The PDK used here is IHP SG13G2 with a modified .lib file: the timing, capacitance and power values were changed, while the .lef, .gds and wire RC files are unchanged. All results below are for the modified .lib, and differ from what the original PDK gives.

==> config.mk <==
export PLATFORM = ihp-sg13g2
export DESIGN_NAME = gem_copad_clct_pri_gen
export DESIGN_NICKNAME = d
export VERILOG_FILES = /design/src/rtl/gem_copad_clct_pri_gen.sv
export SDC_FILE = /design/constraint.sdc
export NUM_CORES = 1
export LEC_CHECK = 0
export BUFFER_PORTS_ARGS = -buffer_cell sg13g2_buf_1
export CORE_MARGIN = 20
export CORE_UTILIZATION = 35
export DETAILED_ROUTE_END_ITERATION = 8
export LIB_FILES = /design/modified/sg13g2_stdcell_typ_1p20V_25C.lib
export REMOVE_ABC_BUFFERS = 1
export SYNTH_ARGS = -nofsm -noshare
export SYNTH_HDL_FRONTEND = slang
export SYNTH_SLANG_ARGS = --single-unit
==> constraint.sdc <==
create_clock -name clock -period 4.8 [get_ports clock]
set_input_delay 1.44 -clock clock [delete_from_list [all_inputs] [get_ports clock]]
set_output_delay 1.44 -clock clock [all_outputs]
set_load 0.02 [all_outputs]
==> src/rtl/gem_copad_clct_pri_gen.sv <==
// GEM copad / CLCT priority generator.
// Keeps a short per-slot history of GEM copad key positions. On each CLCT
// pre-trigger it registers, for every slot, the bending angle |clct - gem|
// of that slot's youngest valid copad. 10'h3FF marks "no match".
module gem_copad_clct_pri_gen #(
    parameter int         WIN       = 3,       // window depth in BX incl. current, 1..4
    parameter logic [9:0] MAX_DXKY  = 10'd64,  // largest accepted |dxky|
    parameter bit         KILL_USED = 1'b1     // consume the copad that matched
) (
    input  logic       clock,
    input  logic       reset,
    input  logic [7:0] copad_vld,
    input  logic [9:0] copad_xky_0,
    input  logic [9:0] copad_xky_1,
    input  logic [9:0] copad_xky_2,
    input  logic [9:0] copad_xky_3,
    input  logic [9:0] copad_xky_4,
    input  logic [9:0] copad_xky_5,
    input  logic [9:0] copad_xky_6,
    input  logic [9:0] copad_xky_7,
    input  logic       clct_vpf,
    input  logic [9:0] clct_xky,
    output logic [9:0] win_pri_0,
    output logic [9:0] win_pri_1,
    output logic [9:0] win_pri_2,
    output logic [9:0] win_pri_3,
    output logic [9:0] win_pri_4,
    output logic [9:0] win_pri_5,
    output logic [9:0] win_pri_6,
    output logic [9:0] win_pri_7,
    output logic [9:0] gem_xky_0,
    output logic [9:0] gem_xky_1,
    output logic [9:0] gem_xky_2,
    output logic [9:0] gem_xky_3,
    output logic [9:0] gem_xky_4,
    output logic [9:0] gem_xky_5,
    output logic [9:0] gem_xky_6,
    output logic [9:0] gem_xky_7,
    output logic       pri_vld,
    output logic       any_match
);

    // History depth; one dummy entry is kept when WIN=1 so the arrays are never empty.
    localparam int HD = (WIN > 1) ? WIN - 1 : 1;
    localparam logic [9:0] NO_MATCH = 10'h3FF;

    logic [9:0] copad_xky [8];

    logic       hist_vld_q [8][HD];
    logic       hist_vld_d [8][HD];
    logic [9:0] hist_xky_q [8][HD];
    logic [9:0] hist_xky_d [8][HD];

    logic [9:0] win_pri_q [8];
    logic [9:0] win_pri_d [8];
    logic [9:0] gem_xky_q [8];
    logic [9:0] gem_xky_d [8];
    logic       pri_vld_q, pri_vld_d;
    logic       any_match_q, any_match_d;

    logic       sel_vld [8];
    logic [9:0] sel_xky [8];
    logic [1:0] sel_age [8];
    logic [9:0] dxky    [8];
    logic       match   [8];

    assign copad_xky[0] = copad_xky_0;
    assign copad_xky[1] = copad_xky_1;
    assign copad_xky[2] = copad_xky_2;
    assign copad_xky[3] = copad_xky_3;
    assign copad_xky[4] = copad_xky_4;
    assign copad_xky[5] = copad_xky_5;
    assign copad_xky[6] = copad_xky_6;
    assign copad_xky[7] = copad_xky_7;

    // Pick the youngest valid candidate per slot and measure its distance to the CLCT.
    always_comb begin
        for (int i = 0; i < 8; i++) begin
            sel_vld[i] = 1'b0;
            sel_xky[i] = 10'd0;
            sel_age[i] = 2'd0;
            // Walk oldest to youngest so a younger valid entry overrides an older one.
            for (int a = WIN - 1; a >= 1; a--) begin
                if (hist_vld_q[i][a-1]) begin
                    sel_vld[i] = 1'b1;
                    sel_xky[i] = hist_xky_q[i][a-1];
                    sel_age[i] = 2'(a);
                end
            end
            if (copad_vld[i]) begin
                sel_vld[i] = 1'b1;
                sel_xky[i] = copad_xky[i];
                sel_age[i] = 2'd0;
            end
            dxky[i]  = (clct_xky >= sel_xky[i]) ? (clct_xky - sel_xky[i])
                                                : (sel_xky[i] - clct_xky);
            match[i] = sel_vld[i] && (dxky[i] <= MAX_DXKY);
        end
    end

    // Shift the history one BX; a copad consumed by this strobe moves on invalidated.
    always_comb begin
        for (int i = 0; i < 8; i++) begin
            logic kill;
            kill = KILL_USED && clct_vpf && match[i];
            for (int a = 0; a < HD; a++) begin
                hist_vld_d[i][a] = hist_vld_q[i][a];
                hist_xky_d[i][a] = hist_xky_q[i][a];
            end
            hist_vld_d[i][0] = copad_vld[i] && !(kill && sel_age[i] == 2'd0);
            hist_xky_d[i][0] = copad_xky[i];
            for (int a = 1; a < WIN - 1; a++) begin
                hist_vld_d[i][a] = hist_vld_q[i][a-1] && !(kill && sel_age[i] == 2'(a));
                hist_xky_d[i][a] = hist_xky_q[i][a-1];
            end
        end
    end

    // Load new priorities on a strobe, otherwise hold them.
    always_comb begin
        pri_vld_d   = clct_vpf;
        any_match_d = any_match_q;
        for (int i = 0; i < 8; i++) begin
            win_pri_d[i] = win_pri_q[i];
            gem_xky_d[i] = gem_xky_q[i];
        end
        if (clct_vpf) begin
            any_match_d = 1'b0;
            for (int i = 0; i < 8; i++) begin
                win_pri_d[i] = match[i] ? dxky[i]    : NO_MATCH;
                gem_xky_d[i] = match[i] ? sel_xky[i] : 10'd0;
                any_match_d  = any_match_d | match[i];
            end
        end
    end

    // Control state and output registers; reset wins over a simultaneous strobe.
    always_ff @(posedge clock) begin
        if (reset) begin
            pri_vld_q   <= 1'b0;
            any_match_q <= 1'b0;
            for (int i = 0; i < 8; i++) begin
                win_pri_q[i] <= NO_MATCH;
                gem_xky_q[i] <= 10'd0;
                for (int a = 0; a < HD; a++) hist_vld_q[i][a] <= 1'b0;
            end
        end else begin
            pri_vld_q   <= pri_vld_d;
            any_match_q <= any_match_d;
            for (int i = 0; i < 8; i++) begin
                win_pri_q[i] <= win_pri_d[i];
                gem_xky_q[i] <= gem_xky_d[i];
                for (int a = 0; a < HD; a++) hist_vld_q[i][a] <= hist_vld_d[i][a];
            end
        end
    end

    // History key positions are data only; their valid bits gate them.
    always_ff @(posedge clock) begin
        for (int i = 0; i < 8; i++)
            for (int a = 0; a < HD; a++) hist_xky_q[i][a] <= hist_xky_d[i][a];
    end

    assign pri_vld   = pri_vld_q;
    assign any_match = any_match_q;
    assign win_pri_0 = win_pri_q[0];
    assign win_pri_1 = win_pri_q[1];
    assign win_pri_2 = win_pri_q[2];
    assign win_pri_3 = win_pri_q[3];
    assign win_pri_4 = win_pri_q[4];
    assign win_pri_5 = win_pri_q[5];
    assign win_pri_6 = win_pri_q[6];
    assign win_pri_7 = win_pri_q[7];
    assign gem_xky_0 = gem_xky_q[0];
    assign gem_xky_1 = gem_xky_q[1];
    assign gem_xky_2 = gem_xky_q[2];
    assign gem_xky_3 = gem_xky_q[3];
    assign gem_xky_4 = gem_xky_q[4];
    assign gem_xky_5 = gem_xky_q[5];
    assign gem_xky_6 = gem_xky_q[6];
    assign gem_xky_7 = gem_xky_q[7];

endmodule

==> ihp-sg13g2_excerpts/config.mk <==
# Some lines of ihp-sg13g2/config.mk
# The design's config.mk overrides what is set with ?=.
export DONT_USE_CELLS += \
sg13g2_lgcp_1 \
sg13g2_sighold \
sg13g2_slgcp_1 \
sg13g2_dfrbp_2
export IO_PLACER_V ?= Metal2
export IO_PLACER_H ?= Metal3
export CORE_MARGIN ?= 17.5
export PLACE_DENSITY ?= 0.65
export MIN_ROUTING_LAYER    ?= Metal2
export MAX_ROUTING_LAYER    ?= Metal5
==> ihp-sg13g2_excerpts/tech.lef <==
# Some lines of ihp-sg13g2/lef/sg13g2_tech.lef
LAYER Metal1
  TYPE ROUTING ;
  DIRECTION HORIZONTAL ;
  PITCH 0.42 ;
  WIDTH 0.16 ;
END Metal1
LAYER Metal2
  TYPE ROUTING ;
  DIRECTION VERTICAL ;
  PITCH 0.48 ;
  WIDTH 0.20 ;
END Metal2
LAYER Metal3
  TYPE ROUTING ;
  DIRECTION HORIZONTAL ;
  PITCH 0.42 ;
  WIDTH 0.20 ;
END Metal3
LAYER Metal4
  TYPE ROUTING ;
  DIRECTION VERTICAL ;
  PITCH 0.48 ;
  WIDTH 0.20 ;
END Metal4
LAYER Metal5
  TYPE ROUTING ;
  DIRECTION HORIZONTAL ;
  PITCH 0.42 ;
  WIDTH 0.20 ;
END Metal5
# Some lines of ihp-sg13g2/lef/sg13g2_stdcell.lef
SITE CoreSite
  CLASS CORE ;
  SIZE 0.48 BY 3.78 ;
END CoreSite
==> ihp-sg13g2_excerpts/setRC.tcl <==
# Some lines of ihp-sg13g2/setRC.tcl
# kohm/um and pF/um, for estimates until the routed wires are extracted.
set_layer_rc -layer Metal2 -resistance 2.53519E-03 -capacitance 1.69121E-04
set_layer_rc -layer Metal3 -resistance 1.54329E-03 -capacitance 1.82832E-04
set_layer_rc -layer Metal4 -resistance 6.31424E-04 -capacitance 1.66454E-04
set_layer_rc -layer Metal5 -resistance 6.84051E-04 -capacitance 8.57431E-05
set_wire_rc -signal -resistance 2.07259E-03 -capacitance 1.73072E-04
set_wire_rc -clock -resistance 2.48603E-03 -capacitance 1.44812E-04
==> ihp-sg13g2_excerpts/modified/cells.lib <==
/* modified .lib (not the original values) */
/* An excerpt, not the whole library; the values are the modified ones that the flow read. Cells:
   for some kinds of gate, the type with the most total area after synthesis of the first run. It
   also covers part of the worst setup path after synthesis of the first run. Some of that path's
   arcs have their delay table, with only the index points near the path's slews and loads. Of an
   arc's conditions, only those that set its delay on the path are kept. The other tables are
   samples, cut to their first index points. Everything else is left out. */
/* /design/modified/sg13g2_stdcell_typ_1p20V_25C.lib (modified) */
library (sg13g2_stdcell_typ_1p20V_25C) {
  delay_model : table_lookup;
  capacitive_load_unit (1,pf);
  leakage_power_unit : "1pW";
  time_unit : "1ns";
  voltage_unit : "1V";
  input_threshold_pct_fall : 50;
  input_threshold_pct_rise : 50;
  nom_voltage : 1.2;
  output_threshold_pct_fall : 50;
  output_threshold_pct_rise : 50;
  slew_lower_threshold_pct_fall : 20;
  slew_lower_threshold_pct_rise : 20;
  slew_upper_threshold_pct_fall : 80;
  slew_upper_threshold_pct_rise : 80;
  power_lut_template (POWER_7x7ds1) {
    variable_1 : input_transition_time;
    variable_2 : total_output_net_capacitance;
  }
  lu_table_template (TIMING_DELAY_7x7ds1) {
    variable_1 : input_net_transition;
    variable_2 : total_output_net_capacitance;
  }
  power_lut_template (passive_POWER_7x1ds1) {
    variable_1 : input_transition_time;
  }
  cell (sg13g2_a21oi_1) {
    area : 9.072;
    cell_leakage_power : 130.504;
    pin (Y) {
      direction : "output";
      function : "!((A1*A2)+B1)";
      timing () {
        related_pin : "B1";
        timing_sense : negative_unate;
        timing_type : combinational;
        when : "(A1 * !A2)";
        cell_rise (TIMING_DELAY_7x7ds1) {
          index_1 ("0.0186, 0.0966");
          index_2 ("0.001, 0.0234, 0.039");
          values ( \
            "0.0668202, 0.268602, 0.405375", \
            "0.107926, 0.32181, 0.458957" \
          );
        }
      }
      internal_power () {
        related_pin : "B1";
        rise_power (POWER_7x7ds1) {
          index_1 ("0.0186, 0.0966, 0.174");
          index_2 ("0.001, 0.0234, 0.039");
          values ( \
            "0.00246935, 0.00296204, 0.00291659", \
            "0.0024039, 0.00268801, 0.0027409", \
            "0.00257347, 0.00260372, 0.00266924" \
          );
        }
      }
    }
    pin (A1) {
      direction : "input";
      capacitance : 0.00213988;
    }
    pin (A2) {
      direction : "input";
      capacitance : 0.00216514;
    }
    pin (B1) {
      direction : "input";
      capacitance : 0.00204359;
    }
  }
  cell (sg13g2_and2_1) {
    area : 9.072;
    cell_leakage_power : 156.875;
    pin (X) {
      direction : "output";
      function : "(A*B)";
    }
    pin (A) {
      direction : "input";
      capacitance : 0.00195777;
    }
    pin (B) {
      direction : "input";
      capacitance : 0.00195281;
    }
  }
  cell (sg13g2_and3_1) {
    area : 12.7008;
    pin (X) {
      direction : "output";
      function : "(A*B*C)";
      timing () {
        related_pin : "C";
        timing_sense : positive_unate;
        timing_type : combinational;
        cell_rise (TIMING_DELAY_7x7ds1) {
          index_1 ("0.174, 0.3294");
          index_2 ("0.001, 0.0234, 0.039");
          values ( \
            "0.233752, 0.352279, 0.419997", \
            "0.282254, 0.405354, 0.473071" \
          );
        }
      }
    }
    pin (A) {
      direction : "input";
      capacitance : 0.0019525;
    }
    pin (B) {
      direction : "input";
      capacitance : 0.0019361;
    }
    pin (C) {
      direction : "input";
      capacitance : 0.00194231;
    }
  }
  cell (sg13g2_buf_1) {
    area : 7.2576;
    cell_leakage_power : 175.404;
    pin (X) {
      direction : "output";
      function : "A";
    }
    pin (A) {
      direction : "input";
      capacitance : 0.00194652;
    }
  }
  cell (sg13g2_buf_4) {
    area : 14.5152;
    pin (X) {
      direction : "output";
      function : "A";
      timing () {
        related_pin : "A";
        timing_sense : positive_unate;
        timing_type : combinational;
        cell_fall (TIMING_DELAY_7x7ds1) {
          index_1 ("0.0186, 0.0966, 0.174");
          index_2 ("0.001, 0.0936, 0.156");
          values ( \
            "0.0874224, 0.177304, 0.226883", \
            "0.139783, 0.231077, 0.280875", \
            "0.174335, 0.268549, 0.318303" \
          );
        }
      }
    }
    pin (A) {
      direction : "input";
      capacitance : 0.00318385;
    }
  }
  cell (sg13g2_dfrbpq_1) {
    area : 48.9888;
    cell_leakage_power : 990.401;
    pin (Q) {
      direction : "output";
      function : "IQ";
      timing () {
        related_pin : "CLK";
        timing_sense : non_unate;
        timing_type : rising_edge;
        cell_rise (TIMING_DELAY_7x7ds1) {
          index_1 ("0.0186, 0.0966, 0.174");
          index_2 ("0.001, 0.0234");
          values ( \
            "0.164128, 0.232634", \
            "0.203577, 0.272687", \
            "0.23053, 0.299513" \
          );
        }
      }
    }
    pin (CLK) {
      direction : "input";
      capacitance : 0.00238192;
      internal_power () {
        rise_power (passive_POWER_7x1ds1) {
          index_1 ("0.0186, 0.0966");
          values ( \
            "0.0121515, 0.0117266" \
          );
        }
      }
    }
    pin (D) {
      direction : "input";
      capacitance : 0.00122087;
    }
    pin (RESET_B) {
      direction : "input";
      capacitance : 0.00437453;
    }
    ff (IQ,IQN) {
      clear : "RESET_B'";
      clocked_on : "CLK";
      next_state : "D";
    }
  }
  cell (sg13g2_inv_1) {
    area : 5.4432;
    cell_leakage_power : 139.867;
    pin (Y) {
      direction : "output";
      function : "!(A)";
      timing () {
        related_pin : "A";
        timing_sense : negative_unate;
        timing_type : combinational;
        cell_rise (TIMING_DELAY_7x7ds1) {
          index_1 ("0.0186, 0.0966, 0.174");
          index_2 ("0.001, 0.0234, 0.039");
          values ( \
            "0.0298188, 0.123101, 0.185799", \
            "0.0577584, 0.1847, 0.249896", \
            "0.071716, 0.233493, 0.306294" \
          );
        }
      }
    }
    pin (A) {
      direction : "input";
      capacitance : 0.00289612;
    }
  }
  cell (sg13g2_mux2_1) {
    area : 18.144;
    cell_leakage_power : 426.166;
    pin (X) {
      direction : "output";
      function : "(!S*A0)+(S*A1)";
      timing () {
        related_pin : "S";
        timing_sense : negative_unate;
        timing_type : combinational;
        when : "(A0 * !A1)";
        cell_fall (TIMING_DELAY_7x7ds1) {
          index_1 ("0.0186, 0.0966");
          index_2 ("0.001, 0.0234");
          values ( \
            "0.221771, 0.327494", \
            "0.275187, 0.380795" \
          );
        }
      }
    }
    pin (A0) {
      direction : "input";
      capacitance : 0.00219663;
    }
    pin (A1) {
      direction : "input";
      capacitance : 0.00227884;
    }
    pin (S) {
      direction : "input";
      capacitance : 0.00398974;
    }
  }
  cell (sg13g2_nand2_1) {
    area : 7.2576;
    cell_leakage_power : 172.241;
    pin (Y) {
      direction : "output";
      function : "!(A*B)";
      timing () {
        related_pin : "A";
        timing_sense : negative_unate;
        timing_type : combinational;
        cell_rise (TIMING_DELAY_7x7ds1) {
          index_1 ("0.0186, 0.0966, 0.174");
          index_2 ("0.001, 0.0234");
          values ( \
            "0.0338498, 0.129422", \
            "0.0651213, 0.192974", \
            "0.0807272, 0.243329" \
          );
        }
      }
    }
    pin (A) {
      direction : "input";
      capacitance : 0.00242418;
    }
    pin (B) {
      direction : "input";
      capacitance : 0.00250162;
    }
  }
  cell (sg13g2_nor2_1) {
    area : 7.2576;
    cell_leakage_power : 95.362;
    pin (Y) {
      direction : "output";
      function : "!(A+B)";
    }
    pin (A) {
      direction : "input";
      capacitance : 0.00310149;
    }
    pin (B) {
      direction : "input";
      capacitance : 0.00297744;
    }
  }
  cell (sg13g2_nor4_2) {
    area : 21.7728;
    pin (Y) {
      direction : "output";
      function : "!(A+B+C+D)";
      timing () {
        related_pin : "B";
        timing_sense : negative_unate;
        timing_type : combinational;
        cell_rise (TIMING_DELAY_7x7ds1) {
          index_1 ("0.0186, 0.0966");
          index_2 ("0.001, 0.0468");
          values ( \
            "0.176627, 0.632807", \
            "0.218742, 0.677127" \
          );
        }
      }
    }
    pin (A) {
      direction : "input";
      capacitance : 0.00587406;
    }
    pin (B) {
      direction : "input";
      capacitance : 0.0058315;
    }
    pin (C) {
      direction : "input";
      capacitance : 0.0057855;
    }
    pin (D) {
      direction : "input";
      capacitance : 0.00564465;
    }
  }
  cell (sg13g2_o21ai_1) {
    area : 9.072;
    cell_leakage_power : 174.763;
    pin (Y) {
      direction : "output";
      function : "!((A1+A2)*B1)";
      timing () {
        related_pin : "A2";
        timing_sense : negative_unate;
        timing_type : combinational;
        cell_rise (TIMING_DELAY_7x7ds1) {
          index_1 ("0.0186, 0.0966");
          index_2 ("0.001, 0.0234");
          values ( \
            "0.0701806, 0.259637", \
            "0.105477, 0.30239" \
          );
        }
      }
      internal_power () {
        related_pin : "B1";
        rise_power (POWER_7x7ds1) {
          index_1 ("0.0186, 0.0966");
          index_2 ("0.001, 0.0234, 0.039");
          values ( \
            "0.00234755, 0.00305944, 0.00304888", \
            "0.00213496, 0.00273227, 0.00278629" \
          );
        }
      }
    }
    pin (A1) {
      direction : "input";
      capacitance : 0.00320297;
    }
    pin (A2) {
      direction : "input";
      capacitance : 0.00317357;
    }
    pin (B1) {
      direction : "input";
      capacitance : 0.00304915;
    }
  }
  cell (sg13g2_or2_1) {
    area : 9.072;
    cell_leakage_power : 204.513;
    pin (X) {
      direction : "output";
      function : "(A+B)";
      timing () {
        related_pin : "B";
        timing_sense : positive_unate;
        timing_type : combinational;
        cell_rise (TIMING_DELAY_7x7ds1) {
          index_1 ("0.174, 0.3294, 0.6408");
          index_2 ("0.001, 0.0234, 0.039");
          values ( \
            "0.176781, 0.286931, 0.35796", \
            "0.225372, 0.341213, 0.411891", \
            "0.291658, 0.420281, 0.490385" \
          );
        }
      }
    }
    pin (A) {
      direction : "input";
      capacitance : 0.00187625;
    }
    pin (B) {
      direction : "input";
      capacitance : 0.00174581;
    }
  }
  cell (sg13g2_tiehi) {
    area : 7.2576;
    cell_leakage_power : 99.293;
    pin (L_HI) {
      direction : "output";
      function : "1";
    }
  }
  cell (sg13g2_xnor2_1) {
    area : 14.5152;
    cell_leakage_power : 342.79;
    pin (Y) {
      direction : "output";
      function : "!(A^B)";
      timing () {
        related_pin : "B";
        timing_sense : positive_unate;
        timing_type : combinational;
        when : "A";
        cell_fall (TIMING_DELAY_7x7ds1) {
          index_1 ("0.0186, 0.0966");
          index_2 ("0.001, 0.0234, 0.039");
          values ( \
            "0.0913637, 0.207251, 0.288051", \
            "0.132027, 0.250979, 0.332058" \
          );
        }
      }
    }
    pin (A) {
      direction : "input";
      capacitance : 0.00427256;
    }
    pin (B) {
      direction : "input";
      capacitance : 0.00386712;
    }
  }
}
(results with the modified .lib)
### The excerpt's cells in the synthesized netlist of the first run

Instances and area
* dfrbpq_1: count 322, total area 15774.4 µm²
* a21oi_1: count 213, total area 1932.3 µm²
* o21ai_1: count 213, total area 1932.3 µm²
* nand2_1: count 246, total area 1785.4 µm²
* buf_1: count 181, total area 1313.6 µm²
* xnor2_1: count 84, total area 1219.3 µm²
* nor2_1: count 135, total area 979.8 µm²
* buf_4: count 61, total area 885.4 µm²
* inv_1: count 140, total area 762.0 µm²
* mux2_1: count 34, total area 616.9 µm²
* and2_1: count 56, total area 508.0 µm²
* or2_1: count 36, total area 326.6 µm²
* and3_1: count 11, total area 139.7 µm²
* nor4_2: count 6, total area 130.6 µm²
* tiehi: count 1, total area 7.3 µm²
* types not in the excerpt (24): count 864, total area 10002.8 µm²
* total: count 2603, total area 38316.5 µm²

### Cell delays on the worst setup path before layout of the first run

No wires, ideal clock.

* path type: input -> register
* arrival at the input port: 1.4400 ns

Arc by arc
* buf_4: arc A->X, edges fall->fall, input slew 0.0000 ns, output load 0.0180 pF, arc delay 0.0914 ns
* buf_8: arc A->X, edges fall->fall, input slew 0.0394 ns, output load 0.0222 pF, arc delay 0.1127 ns
* a21oi_1: arc B1->Y, edges fall->rise, input slew 0.0344 ns, output load 0.0042 pF, arc delay 0.1045 ns
* a221oi_1: arc B2->Y, edges rise->fall, input slew 0.0970 ns, output load 0.0019 pF, arc delay 0.1273 ns
* buf_1: arc A->X, edges fall->fall, input slew 0.1037 ns, output load 0.0145 pF, arc delay 0.1702 ns
* or2_1: arc A->X, edges fall->fall, input slew 0.0777 ns, output load 0.0030 pF, arc delay 0.1981 ns
* o21ai_1: arc A2->Y, edges fall->rise, input slew 0.0472 ns, output load 0.0022 pF, arc delay 0.0937 ns
* a22oi_1: arc A2->Y, edges rise->fall, input slew 0.0760 ns, output load 0.0030 pF, arc delay 0.1204 ns
* buf_4: arc A->X, edges fall->fall, input slew 0.0930 ns, output load 0.0150 pF, arc delay 0.1512 ns
* nor4_2: arc B->Y, edges fall->rise, input slew 0.0406 ns, output load 0.0138 pF, arc delay 0.3157 ns
* or2_1: arc B->X, edges rise->rise, input slew 0.2997 ns, output load 0.0033 pF, arc delay 0.2280 ns
* buf_4: arc A->X, edges rise->rise, input slew 0.0575 ns, output load 0.0121 pF, arc delay 0.1412 ns
* mux2_1: arc S->X, edges rise->fall, input slew 0.0438 ns, output load 0.0038 pF, arc delay 0.2525 ns
* xnor2_1: arc B->Y, edges fall->fall, input slew 0.0614 ns, output load 0.0058 pF, arc delay 0.1392 ns
* nor4_2: arc B->Y, edges fall->rise, input slew 0.0731 ns, output load 0.0040 pF, arc delay 0.2361 ns
* and3_1: arc C->X, edges rise->rise, input slew 0.1828 ns, output load 0.0033 pF, arc delay 0.2488 ns
* buf_4: arc A->X, edges rise->rise, input slew 0.0545 ns, output load 0.0131 pF, arc delay 0.1401 ns
* and2_1: arc B->X, edges rise->rise, input slew 0.0449 ns, output load 0.0023 pF, arc delay 0.1305 ns
* buf_2: arc A->X, edges rise->rise, input slew 0.0417 ns, output load 0.0155 pF, arc delay 0.1253 ns
* a22oi_1: arc B1->Y, edges rise->fall, input slew 0.0615 ns, output load 0.0012 pF, arc delay 0.0823 ns

* data arrival time: 4.6490 ns
* required time: 4.6562 ns
* setup slack: 0.0072 ns

(results with the modified .lib)
==> summary.md, run 1 <==
| Metric | Value |
|---|---|
| GRT Max-Usage Layer | Metal2 |
| Hold endpoint | hist_xky_q[0][47] |
| Via density | roughly 5.7 |
| F_max | about 0.21 GHz |
| Crit end category | flip-flop |
| DRC | 0 |
| Internal | 0.00730 W |
| Well Taps | 0 |
| Vias in the first global route | between 20000 and 25000 |
| R2r startpoint | hist_vld_q[0][3] |
| Die Area | around 140000 um2 |
| Max-slew headroom | 0.665 |
| Register area | ~16000 um2 |
| Layout overhead on the synthesized area | 24.7% |
| TritonCTS Buffers | 50 |
| Rows | 86 |
| Synthesized area per cell | roughly 15 um2 |
| FILL cells | just under 7000 |
| Diodes inserted | 0 |
| Crit start category | input pin |
| Grt Metal4 use | 0.000767 |
| Setup-failing EPs final | 0 |
| Slew Viols, Final | 0 |
| Worst hold stages | 0 |
| CTS Root Buffer Type | buf_16 |
| Cts hold-fix bufs | 0 |
| Power, Total | ~0.0089 W |
| First-pass GRT wire length | 151 mm |
| Metal2 Track Usage GR | 0.222 |
| Minimum clock period | 4.75 ns |
| Sink Count | approximately 320 |
| Top Ports | roughly 260 |
| Footprint of the multi-input gates | 18200 um2 |
| Core Util, Final | 0.445 |
| DR pass1 iterations | 5 |
| Max Cap Viol | 0 |
| Max-fanout violation count | 0 |
| YS warnings | 1 |
| Die H | 371 um |
| P per Cell Area | roughly 190 nW/um2 |
| Largest net degree at the start of global routing | 9 |
| Post-detailed-route wirelength per cell | 28.0 um |
| Seq pwr share | 0.454 |
| Critical Path RT | 5.04 ns |
| Iter 0 DRT Violations | ~1200 |
| Clock transition at path regs | 0.04 ns |
| Commonest non-fill, non-tap cell in the layout | buf_1 |
| Maximum clock path buffer count | 3 |
| CTS tree | built |
| Worst slack, placed | -0.644 ns |
| Worst slew pin tran | between 0.8 and 0.9 ns |
| Outcome | complete, no violations |
| Critical path type | input pin to flip-flop |
| Comb pwr share | 0.166 |
| Leakage | about 6700 nW |
| VDD IR max | ~6.7 mV |
| Fin worst setup slack | about 0.054 ns |
| FF-to-FF End | hist_vld_q[0][3] |
| Final hold vios | 0 |
| Routability cong. | roughly 0.55 |
| Final Hold Slack | around 0.21 ns |
| H-tree levels | 3 |
| Synth cell types | 39 |
| Initial antenna violation count | 0 |
| Layout Nets | approximately 3800 |
| Worst Reg-to-Reg Cells | 17 |
| Setup slack, reg-to-reg | between 0.4 and 0.5 ns |
| Die W | ~370 um |
| Hold Startpoint | hist_xky_q[0][57] |
| Worst skew pair latency | 0.42 ns |
| I/O Buffers | around 260 |
| Detailed-route via count | 21000 |
| Switching share of total power | 0.178 |
| CP Data Arrival Time | approximately 5.0 ns |
| Sw Pwr | between 0.0015 and 0.002 W |
| ANT nets after route | 0 |
| Synthesized area | 38300 um2 |
| Min-Delay Path Class | flip-flop to flip-flop |
| Most frequent cells in the layout | buf_1 (935), dfrbpq_1 (322), tiehi (322) |
| Metal3 usage | 0.164 |
| Fin crit share | 0.989 |
| Drt total wl | about 100 mm |
| Layout cell share with drive strength beyond 1 | 0.0694 |
| Clk pwr share | 0.380 |
| DP Cell Count | roughly 3600 |
| Post-Layout Cell Count | 3672 |
| Starting density of the core | 0.356 |
| Core area | ~110000 um2 |
| Most used flip-flop cell after synthesis | dfrbpq_1 |
| GRT Residual Overflow | 0 |
| Yosys reg bits | around 320 |
| Syn Inst Count | around 2600 |
| Overall global routing resource usage | 0.0952 |
| Fin Clk Skew | 0.0127 ns |
| HPWL after detailed placement | 86.3 mm |
| Post-synthesis sequential area ratio | 0.412 |
| Worst-path fanout max | 6 |
power groups by stage:
stage                     clock (W)  sequential (W)  combinational, W
after floorplan                   0         0.00409          0.000710
after global placement            0         0.00407           0.00139
after detailed placement          0         0.00407           0.00140
after CTS                   0.00340         0.00403           0.00141
after global routing        0.00351         0.00404           0.00161
final                       0.00338         0.00403           0.00147
final cells by class:
cell class / count / area share
timing repair buffer: 1057 / 0.169
sequential: 322 / 0.330
tie: 322 / 0.0489
clock buffer: 58 / 0.0550
inverter: 143 / 0.0166
multi-input combinational: 1770 / 0.381
per-stage QoR:
step           setup TNS, ns  area, um2
2_1_floorplan         -72.67      36900
3_3_place_gp          -49.36      44500
3_5_place_dp          -56.84      44500
4_1_cts                    0      47200
5_1_grt               -0.101      47800
6_report                   0      47800
timing repair:
action / 4_1_cts / 5_1_grt
setup buffers: 2 / 34
setup endpoints to repair: 35 / 150
cloned: 0 / 0
resized for setup: 6 / 66
pin swaps: 4 / 51
how the worst max path moves through the flow:
stage | startpoint | to | slack, ns | cells after the start
2_1_floorplan | clct_vpf | gem_xky_q[0][21] | -0.68 | 2
3_3_place_gp | clct_xky[7] | gem_xky_q[1][39] | -0.61 | 16
3_5_place_dp | clct_xky[7] | gem_xky_q[0][14] | -0.64 | 15
4_1_cts | copad_vld[1] | gem_xky_q[0][12] | 0.02 | 17
5_1_grt | copad_vld[1] | gem_xky_q[0][14] | -0.03 | 17
6_report | copad_vld[1] | hist_vld_q[0][3] | 0.05 | 15
sequential cells by signal (all words and copies together), names as in the netlist:
register,flops
win_pri_q,64
hist_xky_q,160
hist_vld_q,16
pri_vld,1
gem_xky_q,80
any_match,1
cell usage after synthesis, types with 20 or more instances:
cell type / count / share of area
nand2_1: 246 / 0.047
mux2_1: 34 / 0.016
buf_8: 23 / 0.014
dfrbpq_1: 322 / 0.41
nand4_1: 50 / 0.014
buf_1: 181 / 0.034
a21o_1: 96 / 0.032
nand3_1: 62 / 0.015
a221oi_1: 82 / 0.031
and2_1: 56 / 0.013
or2_1: 36 / 0.0085
buf_4: 61 / 0.023
nor2_1: 135 / 0.026
a22oi_1: 96 / 0.027
nand2b_1: 43 / 0.010
inv_1: 140 / 0.020
o21ai_1: 213 / 0.050
nor2b_1: 68 / 0.016
nand3b_1: 86 / 0.029
a21oi_1: 213 / 0.050
xor2_1: 20 / 0.0076
buf_2: 101 / 0.024
nor3_1: 53 / 0.013
xnor2_1: 84 / 0.032
metal layers:
layer,routed length [um],vias to the layer above
Metal1,-,10900
Metal2,51100,9528
Metal3,48000,547
Metal4,3590,4
Metal5,12,-
logic make-up after synthesis:
family	Yosys count	share of synthesized area
mux	34	0.0161
other cells	1	0.000189
xor+xnor	104	0.0394
compound gates	710	0.195
buf+inv	510	0.117
simple gates	922	0.221
flops	322	0.412
critical path, cell delays in order:
cell and delay [ns]:
buf_2 0.14, a221oi_1 0.25, or3_1 0.29, nand4_1 0.27, nor4_2 0.39, a221oi_1 0.25, a221oi_1 0.38, a22oi_1 0.22
mux2_1 0.30, nand4_1 0.24, a221oi_1 0.22, buf_2 0.20, buf_1 0.15, and2_1 0.18, nor3_1 0.07
(Power assumes the default switching activity.)
==> run 2, diff against run 1 <==
==> constraint.sdc (replaced) <==
create_clock -name clock -period 5.1 [get_ports clock]
set_input_delay 1.53 -clock clock [delete_from_list [all_inputs] [get_ports clock]]
set_output_delay 1.53 -clock clock [all_outputs]
set_load 0.1 [all_outputs]
(results with the modified .lib)
==> run 2 against run 1 <==
Compared with the run above: register-to-register slack better by 0.28 ns; hold slack worse by 0.0021 ns; non-clock buffer count is 260 lower; sequential power decreased by 5.7%; utilization is 2.1 points lower; via count down 4.6%; total power shrank 6.2%; largest power group unchanged.
==> summary.md, run 2 (synthesis gave the netlist of run 1 again) <==
| Metric | Value |
|---|---|
| Crit path max-delay family | compound AO/OA/AOI/OAI gates |
| HPWL after detailed placement | 83.0 mm |
| Crit start category | input pin |
| Starting density of the core | 0.356 |
| Worst path max stage delay | between 0.3 and 0.4 ns |
| Worst slack, placed | -0.562 ns |
| First-pass GRT wire length | 145 mm |
| CTS tree | built |
| Worst skew pair latency | roughly 0.42 ns |
| Commonest non-fill, non-tap cell in the layout | buf_1 |
| GRT Residual Overflow | 0 |
| Outcome | complete, no violations |
| Cell Chain, Critical Path | buf_1 > buf_2 > buf_1 > o21ai_1 > nand4_1 > nor4_2 > a221oi_1 > a221oi_1 > a22oi_1 > mux2_1 > nand4_1 > a221oi_1 > and2_1 > a22oi_1 |
| Die W | around 370 um |
| Max Cap Viol | 0 |
| Fin Clk Skew | around 0.015 ns |
| Minimum clock period | approximately 4.9 ns |
| Crit end category | flip-flop |
| Top Registers | hist_xky_q x160, gem_xky_q x80, win_pri_q x64 |
| Layout cell share with drive strength beyond 1 | 0.0560 |
| Critical Path RT | approximately 5.3 ns |
| H-tree levels | 3 |
| Worst path most repeated cell | a221oi_1 |
| P per Cell Area | 183 nW/um2 |
| Max-slew headroom | 0.697 |
| Critical path type | input pin to flip-flop |
| CTS Root Buffer Type | buf_16 |
| Cts hold-fix bufs | 0 |
| Die H | approximately 370 um |
| Drt total wl | 99.3 mm |
| Leakage | a little under 7000 nW |
| Layout overhead on the synthesized area | 18.9% |
| Overall global routing resource usage | 0.0922 |
| I/O Buffers | between 200 and 300 |
| ANT nets after route | 0 |
| Max-fanout violation count | 0 |
| DR pass1 iterations | 5 |
| Iter 0 DRT Violations | between 1000 and 1500 |
| Maximum clock path buffer count | 3 |
| Initial antenna violation count | 1 |
| TritonCTS Buffers | 50 |
| Detailed-route via count | about 20000 |
| Setup-failing EPs final | 0 |
| Fin worst setup slack | about 0.22 ns |
| Sink Count | 322 |
| Diodes inserted | 0 |
| Max reg flops | 160 |
| Core Util, Final | 0.424 |
| Most frequent cells in the layout | buf_1 (720), dfrbpq_1 (322), tiehi (322) |
| Worst slew pin tran | between 0.7 and 0.8 ns |
| Layout Nets | approximately 3500 |
| F_max | about 0.21 GHz |
| Post-detailed-route wirelength per cell | a little under 30 um |
| Vias in the first global route | 20400 |
| Rows | 86 |
| VDD IR max | between 3 and 4 mV |
| Fin crit share | 0.956 |
| Via density | about 5.9 |
| Worst-path fanout max | 7 |
| Min-Delay Path Class | flip-flop to flip-flop |
| Top Ports | around 260 |
| Slew Viols, Final | 0 |
| CP max stage cell | and2_1 |
| Largest net degree at the start of global routing | 9 |
| Core area | 108000 um2 |
| Well Taps | 0 |
| CP Data Arrival Time | a little over 5 ns |
| Reg with most FFs | hist_xky_q |
| Routability cong. | around 0.55 |
| Final hold vios | 0 |
| Die Area | ~140000 um2 |
| DRC | 0 |
| Clock transition at path regs | around 0.040 ns |
| Crit path buf inv count | 3 |
## run 2: worst paths after layout
check | slack [ns] | startpoint | cells past startpoint | end
max | 0.22 | clct_xky[5] | 14 | win_pri_q[0][11]
min | 0.21 | hist_xky_q[1][12] | 0 | hist_xky_q[1][2]
max reg2reg | 0.74 | hist_vld_q[0][3] | 14 | win_pri_q[0][11]
min reg2reg | 0.21 | hist_xky_q[1][12] | 0 | hist_xky_q[1][2]
## run 2: metrics by stage
step	hold slack (ns)	total power, W	TNS [ns]	cells	instance area, um2
6_report	0.208	0.00834	0	3412	45600
5_1_grt	0.210	0.00859	-0.0439	3412	45600
4_1_cts	0.207	0.00834	0	3405	45400
3_3_place_gp	0.200	0.00516	-25.63	3345	42800
2_1_floorplan	0.200	0.00464	-44.71	2557	36900
3_5_place_dp	0.203	0.00517	-35.32	3345	42800
## run 2: final cells by class
type | instances | area (um2)
fillers | 6766 | 62000
multi-input cells | 1770 | 18100
flip-flops and latches | 322 | 15800
repair buffers | 797 | 5930
clock buffers | 58 | 2630
tie cells | 322 | 2340
inverters | 143 | 793
## run 2: repair_timing
| item | 4_1_cts | 5_1_grt |
|---|---|---|
| endpoints found under the setup margin | 20 | 83 |
| pin swaps | 1 | 14 |
| setup buffers | 2 | 7 |
| resized for setup | 1 | 17 |
## run 2: metal layers
layer / share of wire / track usage / vias to the layer above / routed length [um]
Metal1: - / - / 10400 / -
Metal2: 0.49 / 0.211 / 9163 / 48400
Metal3: 0.47 / 0.159 / 484 / 46900
Metal4: 0.039 / 0.00350 / 6 / 3830
Metal5: 0.00064 / 0 / - / 64
## run 2: where the power goes
group / switching [W] / internal, W
Sequential: 0.0000335 / 0.00376
Clock: 0.000737 / 0.00243
Combinational: 0.000796 / 0.000573
Total: 0.00157 / 0.00677
==> run 3, diff against run 2 <==
- CORE_MARGIN: 20 -> 18
(results with the modified .lib)
==> run 3 against run 2 <==
Compared with the run above: design area grew 0.63%; critical endpoint is now gem_xky_q[0][17]; combinational power is essentially flat; via count is essentially flat.
==> summary.md, run 3 (synthesis gave the netlist of run 1 again) <==
| Metric | Value |
|---|---|
| Register area | 15800 um2 |
| FILL cells | just under 7000 |
| CTS tree | built |
| Rows | just under 90 |
| Max-slew headroom | 0.665 |
| Routability cong. | around 0.53 |
| Slew Viols, Final | 0 |
| Worst slew pin tran | roughly 0.84 ns |
| Max Cap Viol | 0 |
| Commonest non-fill, non-tap cell in the layout | buf_1 |
| Initial antenna violation count | 0 |
| Largest net degree at the start of global routing | 9 |
| Cell area after layout | about 46000 um2 |
| Top Registers | hist_xky_q x160, gem_xky_q x80, win_pri_q x64 |
| Area after DPL | about 43000 um2 |
| ANT nets after route | 0 |
| CTS Root Buffer Type | buf_16 |
| Critical Path RT | about 5.4 ns |
| Top Ports | ~260 |
| Well Taps | 0 |
| Max reg flops | between 150 and 200 |
| DRC | 0 |
| Detailed-route via count | ~20000 |
| Cts hold-fix bufs | 0 |
| CP Data Arrival Time | roughly 5.2 ns |
| Crit end category | flip-flop |
| DR pass1 iterations | 7 |
| Power, Total | 0.00832 W |
| Via density | just under 6 |
| Outcome | complete, no violations |
| Maximum clock path buffer count | 3 |
| Max-fanout violation count | 0 |
| Fin crit share | 0.966 |
| Footprint of the multi-input gates | 18100 um2 |
| Die Area | 135000 um2 |
| Most frequent cells in the layout | buf_1 (757), dfrbpq_1 (322), tiehi (322) |
| Minimum clock period | 4.93 ns |
| First-pass GRT wire length | around 140 mm |
| Starting density of the core | 0.353 |
| Layout cell share with drive strength beyond 1 | 0.0567 |
| Diodes inserted | 0 |
| VDD IR max | 3.81 mV |
| TritonCTS Buffers | 50 |
| Leakage | around 7000 nW |
| Die W | 367 um |
| P per Cell Area | approximately 180 nW/um2 |
| HPWL after detailed placement | just over 80 mm |
| I/O Buffers | 262 |
| Worst slack, placed | -0.379 ns |
| Layout overhead on the synthesized area | 19.6% |
| Critical path type | input pin to flip-flop |
| Reg with most FFs | hist_xky_q |
| Fin Clk Skew | 0.0143 ns |
| Core area | between 100000 and 150000 um2 |
| Min-Delay Path Class | flip-flop to flip-flop |
| Layout Nets | between 3000 and 4000 |
| Clock transition at path regs | 0.04 ns |
| Final Hold Slack | around 0.21 ns |
| Setup-failing EPs final | 0 |
| GRT Residual Overflow | 0 |
| F_max | around 0.20 GHz |
| Drt total wl | slightly below 100 mm |
| H-tree levels | 3 |
| Worst skew pair latency | ~0.42 ns |
| Worst-path fanout max | 7 |
| Sink Count | approximately 320 |
| Final hold vios | 0 |
| Die H | between 300 and 400 um |
| Fin worst setup slack | about 0.17 ns |
| Overall global routing resource usage | 0.0931 |
| Vias in the first global route | 20300 |
| Iter 0 DRT Violations | approximately 1200 |
| Crit start category | input pin |
| Post-detailed-route wirelength per cell | around 28 um |
run 3: cell types whose count changed in the layout (fill, tap and decap cells not counted), sizes merged:
cell  before  now
inv      143  144
buf      855  900
run 3: critical path, cell delays in order:
cell	delay [ns]
buf_1	0.15
inv_4	0.11
nor2_1	0.26
or3_1	0.28
nand4_1	0.24
nor4_2	0.32
a221oi_1	0.26
a221oi_1	0.33
a22oi_1	0.26
mux2_1	0.30
nand4_1	0.24
a221oi_1	0.35
nand2_2	0.21
buf_2	0.21
o21ai_1	0.14
run 3: area by class of cell:
type | count | area share
Multi-Input combinational cell | 1770 | 0.394
Clock inverter | 1 | 0.000238
Inverter | 143 | 0.0172
Timing Repair Buffer | 842 | 0.137
Sequential cell | 322 | 0.344
Clock buffer | 58 | 0.0566
Tie cell | 322 | 0.0510
run 3: path summary, 6_finish.rpt:
path	from	end	slack [ns]	cells past startpoint
worst max register to register	hist_vld_q[0][3]	gem_xky_q[0][17]	0.74	15
worst min register to register	hist_xky_q[1][52]	hist_xky_q[1][42]	0.21	0
worst max-delay path	copad_vld[1]	gem_xky_q[0][17]	0.17	15
worst min-delay path	hist_xky_q[1][52]	hist_xky_q[1][42]	0.21	0
run 3: timing repair:
item	CTS	global route
resized for setup	0	9
setup endpoints to repair	0	66
setup buffers	0	16
run 3: metrics by stage:
stage               std cells  setup TNS (ns)  utilization
finish                   3458               0        0.422
global route             3458         -0.0934        0.422
CTS                      3442               0        0.421
detailed placement       3383          -16.81        0.397
global placement         3383          -14.20        0.397
floorplan                2557          -44.71            -
run 3: power by group:
| part | total (W) | internal, W | switching, W |
|---|---|---|---|
| Sequential | 0.00379 | 0.00376 | 0.0000325 |
| Clock | 0.00314 | 0.00240 | 0.000737 |
| Combinational | 0.00139 | 0.000588 | 0.000799 |
| Total | 0.00832 | 0.00675 | 0.00157 |
run 3: layer usage:
metal / vias up / wire (um) / global-route usage
Metal5: - / 23 / 0
Metal4: 6 / 3350 / 0.00147
Metal3: 436 / 47000 / 0.163
Metal2: 9094 / 48000 / 0.213
Metal1: 10500 / - / -
